<file path="src/rtl/branch_resolution_buffer_pkg.sv">
// Shared definitions for the branch resolution buffer.
// ROB index width, drain length and FSM state encodings.
package branch_resolution_buffer_pkg;

    localparam int BRB_ROB_IDX_W    = 4;
    localparam int BRB_DRAIN_CYCLES = 2;

    typedef enum logic {
        RUN   = 1'b0,
        DRAIN = 1'b1
    } brb_state_e;

endpackage

</file>
<file path="src/rtl/brb_entry.sv">
// Single ROB-index branch record: pending/resolved flags,
// predicted and actual direction, resolved next-PC.
module brb_entry (
    input  logic        clk_in,
    input  logic        rst_n_in,
    input  logic        alloc,
    input  logic        alloc_pred,
    input  logic        result,
    input  logic        res_taken,
    input  logic [31:0] res_pc,
    input  logic        clear,
    output logic        pending,
    output logic        resolved,
    output logic        pred,
    output logic        taken,
    output logic [31:0] pc
);

    always_ff @(posedge clk_in or negedge rst_n_in) begin
        if (!rst_n_in) begin
            pending  <= 1'b0;
            resolved <= 1'b0;
            pred     <= 1'b0;
            taken    <= 1'b0;
            pc       <= '0;
        end else if (clear) begin
            pending  <= 1'b0;
            resolved <= 1'b0;
        end else if (alloc) begin
            pending  <= 1'b1;
            resolved <= 1'b0;
            pred     <= alloc_pred;
        end else if (result) begin
            resolved <= 1'b1;
            taken    <= res_taken;
            pc       <= res_pc;
        end
    end

endmodule

</file>
<file path="src/rtl/branch_resolution_buffer.sv">
// Resolved-branch receiver: commit ack or mispredict flush + drain.
// Optional BRB_STATS_EN adds commit/mispredict counters.
module branch_resolution_buffer
    import branch_resolution_buffer_pkg::*;
#(
    parameter int ROB_IDX_W    = BRB_ROB_IDX_W,
    parameter int DRAIN_CYCLES = BRB_DRAIN_CYCLES
) (
    input  logic                 clk_in,
    input  logic                 rst_n_in,
    input  logic                 alloc_valid,
    input  logic [ROB_IDX_W-1:0] alloc_rob_id,
    input  logic                 alloc_pred,
    input  logic [ROB_IDX_W-1:0] res_rob_id,
    input  logic                 res_taken,
    input  logic [31:0]          res_value,
    input  logic                 commit_valid,
    input  logic [ROB_IDX_W-1:0] commit_rob_id,
`ifdef BRB_STATS_EN
    output logic [31:0]          stat_commits,
    output logic [31:0]          stat_mispredicts,
`endif
    output logic                 commit_ack,
    output logic                 flush_out,
    output logic [31:0]          redirect_pc,
    output logic                 busy_drain
);

    localparam int N     = 1 << ROB_IDX_W;
    localparam int CNT_W = $clog2(DRAIN_CYCLES + 1);

    brb_state_e       state, state_nxt;
    logic [CNT_W-1:0] drain_cnt, cnt_nxt;

    logic [N-1:0] pending, resolved, pred, taken;
    logic [31:0]  pc [N];

    logic        run, alloc_en, res_ok, c_byp, c_fire;
    logic        c_taken, c_hit, c_miss;
    logic [31:0] c_pc;

    assign run      = (state == RUN);
    assign alloc_en = run && alloc_valid && (alloc_rob_id != '0);

    // Same-cycle alloc to the result's id takes priority over the result.
    assign res_ok = run && (res_rob_id != '0) && pending[res_rob_id]
                    && !(alloc_en && alloc_rob_id == res_rob_id);

    assign c_byp  = res_ok && (res_rob_id == commit_rob_id);
    assign c_fire = run && commit_valid && (commit_rob_id != '0)
                    && pending[commit_rob_id]
                    && (resolved[commit_rob_id] || c_byp);

    assign c_taken = c_byp ? res_taken : taken[commit_rob_id];
    assign c_pc    = c_byp ? res_value : pc[commit_rob_id];
    assign c_hit   = c_fire && (c_taken == pred[commit_rob_id]);
    assign c_miss  = c_fire && (c_taken != pred[commit_rob_id]);

    assign pending[0]  = 1'b0;
    assign resolved[0] = 1'b0;
    assign pred[0]     = 1'b0;
    assign taken[0]    = 1'b0;
    assign pc[0]       = '0;

    for (genvar i = 1; i < N; i++) begin : g_entry
        logic a_i, r_i, clr_i;

        assign a_i   = alloc_en && (alloc_rob_id == ROB_IDX_W'(i));
        assign r_i   = res_ok && (res_rob_id == ROB_IDX_W'(i));
        assign clr_i = c_miss
                       || (c_hit && commit_rob_id == ROB_IDX_W'(i) && !a_i);

        brb_entry u_entry (
            .clk_in     (clk_in),
            .rst_n_in   (rst_n_in),
            .alloc      (a_i),
            .alloc_pred (alloc_pred),
            .result     (r_i),
            .res_taken  (res_taken),
            .res_pc     (res_value),
            .clear      (clr_i),
            .pending    (pending[i]),
            .resolved   (resolved[i]),
            .pred       (pred[i]),
            .taken      (taken[i]),
            .pc         (pc[i])
        );
    end

    always_comb begin
        state_nxt = state;
        cnt_nxt   = drain_cnt;
        unique case (state)
            RUN: begin
                if (c_miss) begin
                    state_nxt = DRAIN;
                    cnt_nxt   = '0;
                end
            end
            DRAIN: begin
                if (drain_cnt == CNT_W'(DRAIN_CYCLES - 1)) begin
                    state_nxt = RUN;
                    cnt_nxt   = '0;
                end else begin
                    cnt_nxt = drain_cnt + 1'b1;
                end
            end
            default: begin
                state_nxt = RUN;
                cnt_nxt   = '0;
            end
        endcase
    end

    always_ff @(posedge clk_in or negedge rst_n_in) begin
        if (!rst_n_in) begin
            state     <= RUN;
            drain_cnt <= '0;
        end else begin
            state     <= state_nxt;
            drain_cnt <= cnt_nxt;
        end
    end

    always_ff @(posedge clk_in or negedge rst_n_in) begin
        if (!rst_n_in) begin
            commit_ack  <= 1'b0;
            flush_out   <= 1'b0;
            redirect_pc <= '0;
        end else begin
            commit_ack <= c_hit;
            flush_out  <= c_miss;
            if (c_miss) begin
                redirect_pc <= c_pc;
            end
        end
    end

    assign busy_drain = (state == DRAIN);

`ifdef BRB_STATS_EN
    always_ff @(posedge clk_in or negedge rst_n_in) begin
        if (!rst_n_in) begin
            stat_commits     <= '0;
            stat_mispredicts <= '0;
        end else begin
            if (c_fire) begin
                stat_commits <= stat_commits + 32'd1;
            end
            if (c_miss) begin
                stat_mispredicts <= stat_mispredicts + 32'd1;
            end
        end
    end
`endif

endmodule

</file>
<file path="config.mk">
export PLATFORM = asap7
export DESIGN_NAME = branch_resolution_buffer
export DESIGN_NICKNAME = d
export VERILOG_FILES = /design/src/rtl/branch_resolution_buffer_pkg.sv /design/src/rtl/brb_entry.sv /design/src/rtl/branch_resolution_buffer.sv
export SDC_FILE = /design/constraint.sdc
export NUM_CORES = 1
export LEC_CHECK = 0
export BUFFER_PORTS_ARGS = -buffer_cell BUFx2_ASAP7_75t_R
export CAP_MARGIN = 20
export CORE_ASPECT_RATIO = 1.4
export CORE_UTILIZATION = 55
export CORNER = BC
export DETAILED_ROUTE_END_ITERATION = 10
export PLACE_DENSITY = 0.78
export SKIP_CTS_REPAIR_TIMING = 1
export SKIP_LAST_GASP = 1
export SYNTH_ARGS = -nofsm -noshare
export SYNTH_HDL_FRONTEND = slang
export SYNTH_SLANG_ARGS = --single-unit
</file>
<file path="constraint.sdc">
# times in ps, capacitances in fF
create_clock -name clk_in -period 470 [get_ports clk_in]
set_input_delay 94 -clock clk_in [delete_from_list [all_inputs] [get_ports clk_in]]
set_output_delay 94 -clock clk_in [all_outputs]
set_load 1 [all_outputs]
</file>
==> out/metrics.cfg, run 1 <==
[timing]
fin_setup_tns_ps=0
fin_crit_sh=0.881
fin_skew_ps=11.9
timing.hold.ws_ps=23.1
worst_pin_slew_ps=282
setup_viol=0
max-slew-margin-rel=0.119
report.final.slew_viol_count=0
fin_crit_ps=414
clock.fmax_mhz=2410
grt_setup_unrepaired=false
hold_viol_final=0

[logic_synthesis]
yosysSeqAreaShare=0.472
syn_area_per_cell_um2=0.140
ys_types=44
synth_area_um2=463
syn_inst=3307
synth-seq-cells=577
yosys_warnings=1

[floorplanning]
initial_core_util=0.556
core_area_um2=832
ios=85
die_width_um=26.5
die_h_um=36.3
die_area_um2=964
row_count=126

[drt]
vias_per_cell=8.30
drt-wirelength-per-cell_um=2.85
first_pass_iters=4
drc=0
wirelength_um=11500
ant_nets=0
vias=33700
drtIter0Drc=1193

[setup_path]
startpoint_type=input pin
cp_max_fo=145
r2r_start=busy_drain
worstPathArrival_ps=484
crit_start=commit_rob_id[0]
crit_path_end_kind=flip-flop
critPathRequiredTime_ps=540
crit_type=input pin to flip-flop

[hold_path]
hold_class=input pin to asynchronous set/reset pin

[grt]
grt_overflow=0
grt_usage=0.141
grt_max_degree=146
first_global_vias=29100
grt_pass1_wl_um=17100

[cells_and_area]
area_growth_pct=7.73
fin_cells=4056
multi_input_area_um2=199
fin_nets=3833
drive_above_1_share=0.283
nFillCells=4426
num_antenna_cells=0
seq_area_um2=219

[outcome]
status=completed

[power_and_ir_drop]
peakVddDrop_mv=5.64
leakagePower_uw=0.248
finalPower_uw=8100
cellPowerDensity_nw_per_um2=16200

[placed_design]
port_buffers=84
gp_congestion=0.611
hpwl_um=7180
post-place-cells=4005

[clock_tree]
clk_pin_slew_ps=20
htree_levels=1
cts_tree=built
cts_inserted_buffers=28
cts-root-buf=BUFx8
clkSinkCount=577
insertion_delay_ps=82
cts_buffer_depth=3

[run]
maxCapViolCount=0

-- cells by family (layout without fill, tap and decap cells) --
kind of cell,after synthesis,after routing,share of synthesized area
other cells,1,577,0.0000945
buf+inv,727,648,0.0971
xor+xnor,10,10,0.00346
simple gates,1008,1008,0.194
flops,577,577,0.472
compound gates,984,984,0.233
-- cells in the mapped netlist, drive strengths merged --
| library cell | instances | area, µm² |
|---|---|---|
| DFFASRHQN | 577 | 219 |
| OA21 | 449 | 45.8 |
| NAND2 | 424 | 37.1 |
| INV | 422 | 18.6 |
| OR3 | 375 | 32.8 |
| BUF | 305 | 26.4 |
| OA211 | 245 | 28.6 |
| AO21 | 152 | 13.4 |
| AND2 | 73 | 6.44 |
| AND3 | 48 | 4.24 |
| NOR2 | 45 | 4.40 |
| OAI21 | 40 | 4.67 |
| AO221 | 20 | 2.92 |
| AO32 | 20 | 2.33 |
| OA222 | 17 | 2.97 |
| AND4 | 15 | 1.53 |
| AO211 | 10 | 2.33 |
| OR2 | 10 | 0.875 |
| AOI211 | 9 | 1.57 |
| OAI22 | 8 | 1.17 |
| OR4 | 8 | 0.816 |
| OA22 | 6 | 0.875 |
| XOR2 | 6 | 0.962 |
| NAND3 | 5 | 0.933 |
| OR5 | 5 | 0.583 |
| XNOR2 | 4 | 0.642 |
| AOI21 | 2 | 0.233 |
| AOI221 | 2 | 0.408 |
| OA33 | 2 | 0.292 |
| AO222 | 1 | 0.175 |
| AO31 | 1 | 0.233 |
| TIEHI | 1 | 0.0437 |
-- worst max-delay path, stage by stage --
cell     delay, ps
BUFx8           19
BUFx6f          34
BUFx24          31
OA211x2         65
OR3x1           21
AO32x1          28
OR3x1           21
OA211x2         28
AO21x1          16
-- worst paths after layout --
check                                        endpoint  slack (ps)  cells after the start
min                        g_entry[12].u_entry.pc[17]          23                      1
min in group clk_in         g_entry[1].u_entry.pc[30]          38                      1
max                                   redirect_pc[29]          56                      9
max in group asynchronous   g_entry[15].u_entry.pc[6]         272                      2
min reg2reg                 g_entry[1].u_entry.pc[30]          38                      1
max reg2reg                 g_entry[6].u_entry.pc[19]          85                     10
-- metal layers --
metal | GRT usage | wire length [µm] | up-vias
M1 | - | - | 11500
M6 | 0 | 5 | 0
M7 | 0 | 0 | -
M3 | 0.297 | 5860 | 3141
M4 | 0.0352 | 2000 | 208
M5 | 0.0207 | 253 | 6
M2 | 0.335 | 3430 | 18800
-- sequential cells by signal (all words and copies together), names as in the netlist --
name / count
g_entry.u_entry.pending: 15
drain_cnt: 2
g_entry.u_entry.resolved: 15
g_entry.u_entry.pred: 15
busy_drain: 1
g_entry.u_entry.taken: 15
redirect_pc: 32
commit_ack: 1
flush_out: 1
g_entry.u_entry.pc: 480
-- per-stage QoR --
| stage | setup WS, ps | util | instance area [µm²] |
|---|---|---|---|
| floorplan | 95.0 | - | 488 |
| global placement | 27.4 | 0.584 | 486 |
| detailed placement | 26.2 | 0.584 | 486 |
| CTS | 99.4 | 0.599 | 499 |
| global route | 74.5 | 0.599 | 499 |
| finish | 55.9 | 0.599 | 499 |
-- power breakdown --
part,internal (µW),switching [µW]
clock network,747,647
logic,1610,1230
registers,3280,572
-- final cells by class --
type	count	share of cell area
multi-input combinational	2002	0.400
clock inverter	3	0.000994
timing repair buffer	175	0.0334
inverter	422	0.0372
tie	577	0.0506
sequential	577	0.438
tap	252	0.0147
clock buffer	48	0.0249
-- placed cells by master, fill, tap and decap left out, drive strengths merged, types with 2 or more instances in the layout --
| master | instances |
|---|---|
| AO211 | 10 |
| XNOR2 | 4 |
| AO21 | 152 |
| OA211 | 245 |
| AND3 | 48 |
| NAND3 | 5 |
| DFFASRHQN | 577 |
| OR5 | 5 |
| OA21 | 449 |
| OR2 | 10 |
| NAND2 | 424 |
| AOI211 | 9 |
| AOI221 | 2 |
| OA222 | 17 |
| INV | 424 |
| AO32 | 20 |
| OA22 | 6 |
| BUF | 223 |
| OAI21 | 40 |
| OAI22 | 8 |
| TIEHI | 577 |
| AND2 | 73 |
| OR4 | 8 |
| AO221 | 20 |
| OR3 | 375 |
| AOI21 | 2 |
| NOR2 | 45 |
| XOR2 | 6 |
| AND4 | 15 |
| OA33 | 2 |
Note: power is estimated with default switching activity, not from simulation.
==> run 2, diff against run 1 <==
--- a/config.mk
+++ b/config.mk
@@ -5,7 +5,7 @@
 export SDC_FILE = /design/constraint.sdc
 export NUM_CORES = 1
 export LEC_CHECK = 0
-export BUFFER_PORTS_ARGS = -buffer_cell BUFx2_ASAP7_75t_R
+export BUFFER_PORTS_ARGS = -buffer_cell BUFx3_ASAP7_75t_R
 export CAP_MARGIN = 20
 export CORE_ASPECT_RATIO = 1.4
 export CORE_UTILIZATION = 55
==> out/metrics.cfg, run 2 (same netlist as run 1, synthesis figures left out) <==
[outcome]
status=completed  ; unchanged

[power_and_ir_drop]
swShare=0.306  ; was 0.303
power.switching_uw=2450  ; about the same
peakVddDrop_mv=5.05  ; was 5.64 mV
p_int_uw=5550  ; was 5640 µW
seq_power_share=0.482  ; was 0.476
power.share.clock=0.160  ; was 0.172
leakagePower_uw=0.247  ; was 0.248 µW
power_frac_comb=0.358  ; was 0.352
cellPowerDensity_nw_per_um2=16100  ; was 16200 nW/µm²

[drt]
wirelength_um=11500  ; about the same
drtIter0Drc=1080  ; was 1193
vias=33900  ; was 33700
first_pass_iters=5  ; was 4
drc=0  ; unchanged
vias_per_cell=8.35  ; was 8.30
ant_nets=0  ; unchanged
drt-wirelength-per-cell_um=2.84  ; was 2.85 µm

[timing]
worst_pin_slew_ps=297  ; was 282 ps
grt_setup_unrepaired=false  ; unchanged
fin_crit_ps=416  ; was 414 ps
report.final.slew_viol_count=0  ; unchanged
max-slew-margin-rel=0.0728  ; was 0.119
fin_skew_ps=10.8  ; was 11.9 ps
timing.hold.ws_ps=15.7  ; was 23.1 ps
clock.fmax_mhz=2400  ; was 2410 MHz
fin_setup_tns_ps=0  ; unchanged
fin_crit_sh=0.885  ; was 0.881
hold_viol_final=0  ; unchanged
setup_viol=0  ; unchanged

[floorplanning]
die_area_um2=964  ; unchanged
die_h_um=36.3  ; unchanged
row_count=126  ; unchanged
ios=85  ; unchanged
die_width_um=26.5  ; unchanged
initial_core_util=0.556  ; unchanged
core_area_um2=832  ; unchanged

[setup_path]
cpMostUsedCell=OR3x1
worstPathArrival_ps=485  ; was 484 ps
crit_path_end_kind=flip-flop  ; unchanged
crit_type=input pin to flip-flop  ; unchanged
reg2reg_setup_slack_ps=84  ; was 85 ps
cp_max_fo=64  ; was 145
max_stage_delay_ps=39  ; was 65 ps
path_delay_family=simple AND/OR/NAND/NOR gates  ; was compound AO/OA/AOI/OAI gates
startpoint_type=input pin  ; unchanged
path_cells=BUFx10, INVx1, NAND2x1, OAI22x1, AO222x2, OR3x1, AND2x4, AO211x2, BUFx3, OR3x1, OA21x2  ; was BUFx8, BUFx6f, BUFx24, OA211x2, OR3x1, AO32x1, OR3x1, OA211x2, AO21x1
path_buf_inv=3  ; unchanged
crit_slowest_cell=NAND2x1  ; was OA211x2
critPathRequiredTime_ps=539  ; was 540 ps

[run]
maxCapViolCount=0  ; unchanged

[clock_tree]
cts_inserted_buffers=28  ; unchanged
cts_buffer_depth=3  ; unchanged
clk_pin_slew_ps=16  ; was 20 ps
insertion_delay_ps=82  ; about the same
cts_tree=built  ; unchanged
clkSinkCount=577  ; unchanged
htree_levels=1  ; unchanged
cts-root-buf=BUFx8  ; unchanged

[hold_path]
hold_class=input pin to asynchronous set/reset pin  ; unchanged

[grt]
grt_overflow=0  ; unchanged
grt_max_degree=121  ; was 146
grt_usage=0.140  ; was 0.141
first_global_vias=29000  ; was 29100
grt_pass1_wl_um=17100  ; about the same

[cells_and_area]
largest_reg_flops=480  ; unchanged
area_growth_pct=7.50  ; was 7.73%
reg_top3=g_entry.u_entry.pc: 480 flops, redirect_pc: 32 flops  ; unchanged
layout_common_cells=577 x DFFASRHQNx1, 577 x TIEHIx1, 449 x OA21x2, 423 x NAND2x1, 416 x INVx1  ; unchanged
drive_above_1_share=0.283  ; unchanged
top_register=g_entry.u_entry.pc  ; unchanged
fin_nets=3836  ; was 3833
num_antenna_cells=0  ; unchanged

[placed_design]
gp_congestion=0.627  ; was 0.611
port_buffers=84  ; unchanged
hpwl_um=7260  ; was 7180 µm

## run 2: layout make-up
| class | instances | area, µm² |
|---|---|---|
| fill | 4324 | 334 |
| tap | 252 | 7.35 |
| tie | 577 | 25.2 |
| timing repair buffer | 178 | 17.4 |
| clock buffer | 40 | 10.5 |
| sequential | 577 | 219 |
| inverter | 422 | 18.6 |
| multi-input combinational | 2002 | 199 |
| clock inverter | 8 | 0.685 |
## run 2: worst register-to-register path, delay by kind of cell, from the launching register on
kind	cells	stage delay, ps
simple gates	5	153
buf+inv	1	34
compound gates	4	110
flops	1	70
## run 2: metal layers
metal  share of wire  track usage  routed length [µm]
M2              0.29        0.333                3380
M3              0.51        0.300                5900
M4              0.17       0.0335                2000
M5             0.020       0.0192                 232
M6                 0            0                   0
M7                 0            0                   0
## run 2: power groups by stage
stage,registers (µW),logic [µW],clock network (µW)
6_report,3860,2860,1280
5_1_grt,3900,2980,1330
4_1_cts,3850,2840,1280
3_5_place_dp,3890,2820,0
3_3_place_gp,3890,2790,0
2_1_floorplan,3830,2510,0
## run 2: through the flow
step | worst slack, ps | utilization | total power (µW) | cells | instance area, µm²
after floorplan | 95.0 | - | 6340 | 3883 | 488
after global placement | 26.1 | 0.585 | 6680 | 4008 | 487
after detailed placement | 23.3 | 0.585 | 6710 | 4008 | 487
after CTS | 98.8 | 0.598 | 7970 | 4056 | 498
after global routing | 78.7 | 0.598 | 8210 | 4056 | 498
final | 54.2 | 0.598 | 8000 | 4056 | 498
## run 2: path summary, 6_finish.rpt
check                                         start                         end  cells past startpoint
hold / removal                             rst_n_in   g_entry[2].u_entry.pc[12]                      1
min in group clk_in                       res_taken    g_entry[1].u_entry.taken                      2
setup reg to reg                         busy_drain  g_entry[10].u_entry.pc[29]                     10
setup / recovery                   commit_rob_id[0]  g_entry[10].u_entry.pc[29]                     11
max in group asynchronous                  rst_n_in    g_entry[4].u_entry.pc[8]                      2
hold reg to reg            g_entry[1].u_entry.pc[0]    g_entry[1].u_entry.pc[0]                      1
==> run 3, diff against run 2 <==
--- a/config.mk
+++ b/config.mk
@@ -7,10 +7,11 @@
 export LEC_CHECK = 0
 export BUFFER_PORTS_ARGS = -buffer_cell BUFx3_ASAP7_75t_R
 export CAP_MARGIN = 20
-export CORE_ASPECT_RATIO = 1.4
+export CORE_ASPECT_RATIO = 1.1
 export CORE_UTILIZATION = 55
 export CORNER = BC
 export DETAILED_ROUTE_END_ITERATION = 10
+export GPL_TIMING_DRIVEN = 0
 export PLACE_DENSITY = 0.78
 export SKIP_CTS_REPAIR_TIMING = 1
 export SKIP_LAST_GASP = 1
==> out/metrics.cfg, run 3 (same netlist as run 1, synthesis figures left out) <==
[setup_path]
cp_max_fo=10  ; was 64
crit_start=commit_rob_id[0]  ; unchanged
critPathRequiredTime_ps=541  ; was 539 ps
r2r_end=g_entry[4].u_entry.pc[0]  ; was g_entry[10].u_entry.pc[29]
startpoint_type=input pin  ; unchanged
crit_type=input pin to flip-flop  ; unchanged
r2r_start=busy_drain  ; unchanged
reg2reg_depth=13  ; was 10
crit_path_end_kind=flip-flop  ; unchanged
reg2reg_setup_slack_ps=108  ; was 84 ps
worstPathArrival_ps=454  ; was 485 ps

[cells_and_area]
area_growth_pct=11.8  ; was 7.50%
design_area_um2=518  ; was 498 µm²
fin_nets=4048  ; was 3836
nFillCells=4446  ; was 4324
seq_area_um2=219  ; unchanged
largest_reg_flops=480  ; unchanged
top_register=g_entry.u_entry.pc  ; unchanged
layout_common_cells=577 x DFFASRHQNx1, 577 x TIEHIx1, 449 x OA21x2, 423 x NAND2x1, 416 x INVx1  ; unchanged
num_antenna_cells=0  ; unchanged
reg_top3=g_entry.u_entry.pc: 480 flops, redirect_pc: 32 flops  ; unchanged
multi_input_area_um2=199  ; about the same
drive_above_1_share=0.321  ; was 0.283
fin_cells=4301  ; was 4056

[power_and_ir_drop]
finalPower_uw=8220  ; was 8000 µW
swShare=0.311  ; was 0.306
power.switching_uw=2560  ; was 2450 µW
power.share.clock=0.165  ; was 0.160
leakagePower_uw=0.265  ; was 0.247 µW
peakVddDrop_mv=6.05  ; was 5.05 mV
cellPowerDensity_nw_per_um2=15900  ; was 16100 nW/µm²
power_frac_comb=0.364  ; was 0.358
seq_power_share=0.470  ; was 0.482
p_int_uw=5660  ; was 5550 µW

[placed_design]
port_buffers=79  ; was 84
hpwl_um=10200  ; was 7260 µm
gp_congestion=0.645  ; was 0.627
placed_cell_area_um2=505  ; was 487 µm²
post-place-cells=4247  ; was 4008

[clock_tree]
insertion_delay_ps=83  ; was 82 ps
htree_levels=1  ; unchanged
clkSinkCount=577  ; unchanged
clk_pin_slew_ps=13  ; was 16 ps
cts-root-buf=BUFx8  ; unchanged
cts_buffer_depth=3  ; unchanged
cts_inserted_buffers=29  ; was 28
cts_tree=built  ; unchanged

[drt]
drtIter0Drc=1249  ; was 1080
drc=0  ; unchanged
drt-wirelength-per-cell_um=3.25  ; was 2.84 µm
wirelength_um=14000  ; was 11500 µm
vias=36300  ; was 33900
vias_per_cell=8.44  ; was 8.35
first_pass_iters=4  ; was 5
ant_nets=0  ; unchanged

[run]
maxCapViolCount=0  ; unchanged

[grt]
grt_usage=0.170  ; was 0.140
grt_overflow=0  ; unchanged
grt_max_degree=137  ; was 121
grt_pass1_wl_um=19600  ; was 17100 µm
first_global_vias=30500  ; was 29000

[outcome]
status=finished, violations left  ; was completed
violations=max-slew violations

[hold_path]
hold_class=input pin to asynchronous set/reset pin  ; unchanged

[timing]
report.final.slew_viol_count=116  ; was 0
grt_setup_unrepaired=false  ; unchanged
setup_viol=0  ; unchanged
clock.fmax_mhz=2610  ; was 2400 MHz
hold_viol_final=0  ; unchanged
fin_skew_ps=11.4  ; was 10.8 ps
fin_setup_tns_ps=0  ; unchanged
fin_crit_ps=384  ; was 416 ps
max-slew-margin-rel=-0.303  ; was 0.0728
fin_crit_sh=0.816  ; was 0.885
worst_pin_slew_ps=417  ; was 297 ps

[floorplanning]
row_count=112  ; was 126
ios=85  ; unchanged
die_h_um=32.4  ; was 36.3 µm
die_width_um=29.7  ; was 26.5 µm
initial_core_util=0.555  ; was 0.556
core_area_um2=834  ; was 832 µm²
die_area_um2=962  ; was 964 µm²

==> run 3: changes by cell type in the layout (fill, tap and decap cells not counted), sizes merged <==
cell | previous run | this run
BUF | 218 | 436
INV | 430 | 428
==> run 3: area by class of cell <==
| class | count | area share |
|---|---|---|
| tie | 577 | 0.0488 |
| buffer | 305 | 0.0510 |
| clock buffer | 47 | 0.0225 |
| clock inverter | 6 | 0.000873 |
| multi-input combinational | 2002 | 0.385 |
| inverter | 422 | 0.0359 |
| tap | 281 | 0.0158 |
| timing repair buffer | 84 | 0.0174 |
| sequential | 577 | 0.423 |
==> run 3: how the worst max path moves through the flow <==
stage                                       to  slack (ps)  depth (start not counted)
finish                         redirect_pc[17]          86                         13
global route          g_entry[4].u_entry.pc[0]          87                         13
CTS                   g_entry[8].u_entry.taken          94                         13
detailed placement    g_entry[4].u_entry.pc[0]          17                         13
global placement    g_entry[11].u_entry.pc[15]        -199                          1
floorplan            g_entry[2].u_entry.pc[21]          95                         14
==> run 3: power groups by stage <==
stage,Sequential [µW],Clock [µW],Combinational [µW]
2_1_floorplan,3830,0,2510
3_3_place_gp,3950,0,2900
3_5_place_dp,3900,0,2940
4_1_cts,3860,1340,2950
5_1_grt,3900,1390,3090
6_report,3870,1360,2990
==> run 3: critical path, stage by stage <==
cell and delay [ps]:
BUFx3 13, BUFx4f 20, BUFx4f 23, BUFx4f 22, BUFx4f 19, BUFx3 27, BUFx2 40, NAND2x1 42
OA222x2 41, OAI22x1 10, OR4x1 29, OA211x2 30, AO21x1 17
==> run 3: routing by layer <==
| metal | wire [µm] | global-route usage | up-vias |
|---|---|---|---|
| M7 | 13 | 0.00145 | - |
| M6 | 11 | 0 | 4 |
| M5 | 680 | 0.0515 | 13 |
| M4 | 2440 | 0.0516 | 413 |
| M3 | 6930 | 0.359 | 3850 |
| M2 | 3910 | 0.369 | 20100 |
| M1 | - | - | 11900 |
==> run 3: metrics by stage <==
step           hold slack [ps]   util  worst slack (ps)
2_1_floorplan             36.6      -              95.0
3_3_place_gp              37.8  0.603              -199
3_5_place_dp              38.3  0.605              17.4
4_1_cts                   18.2  0.620              94.4
5_1_grt                   8.82  0.620              87.0
6_report                  10.0  0.620              86.5
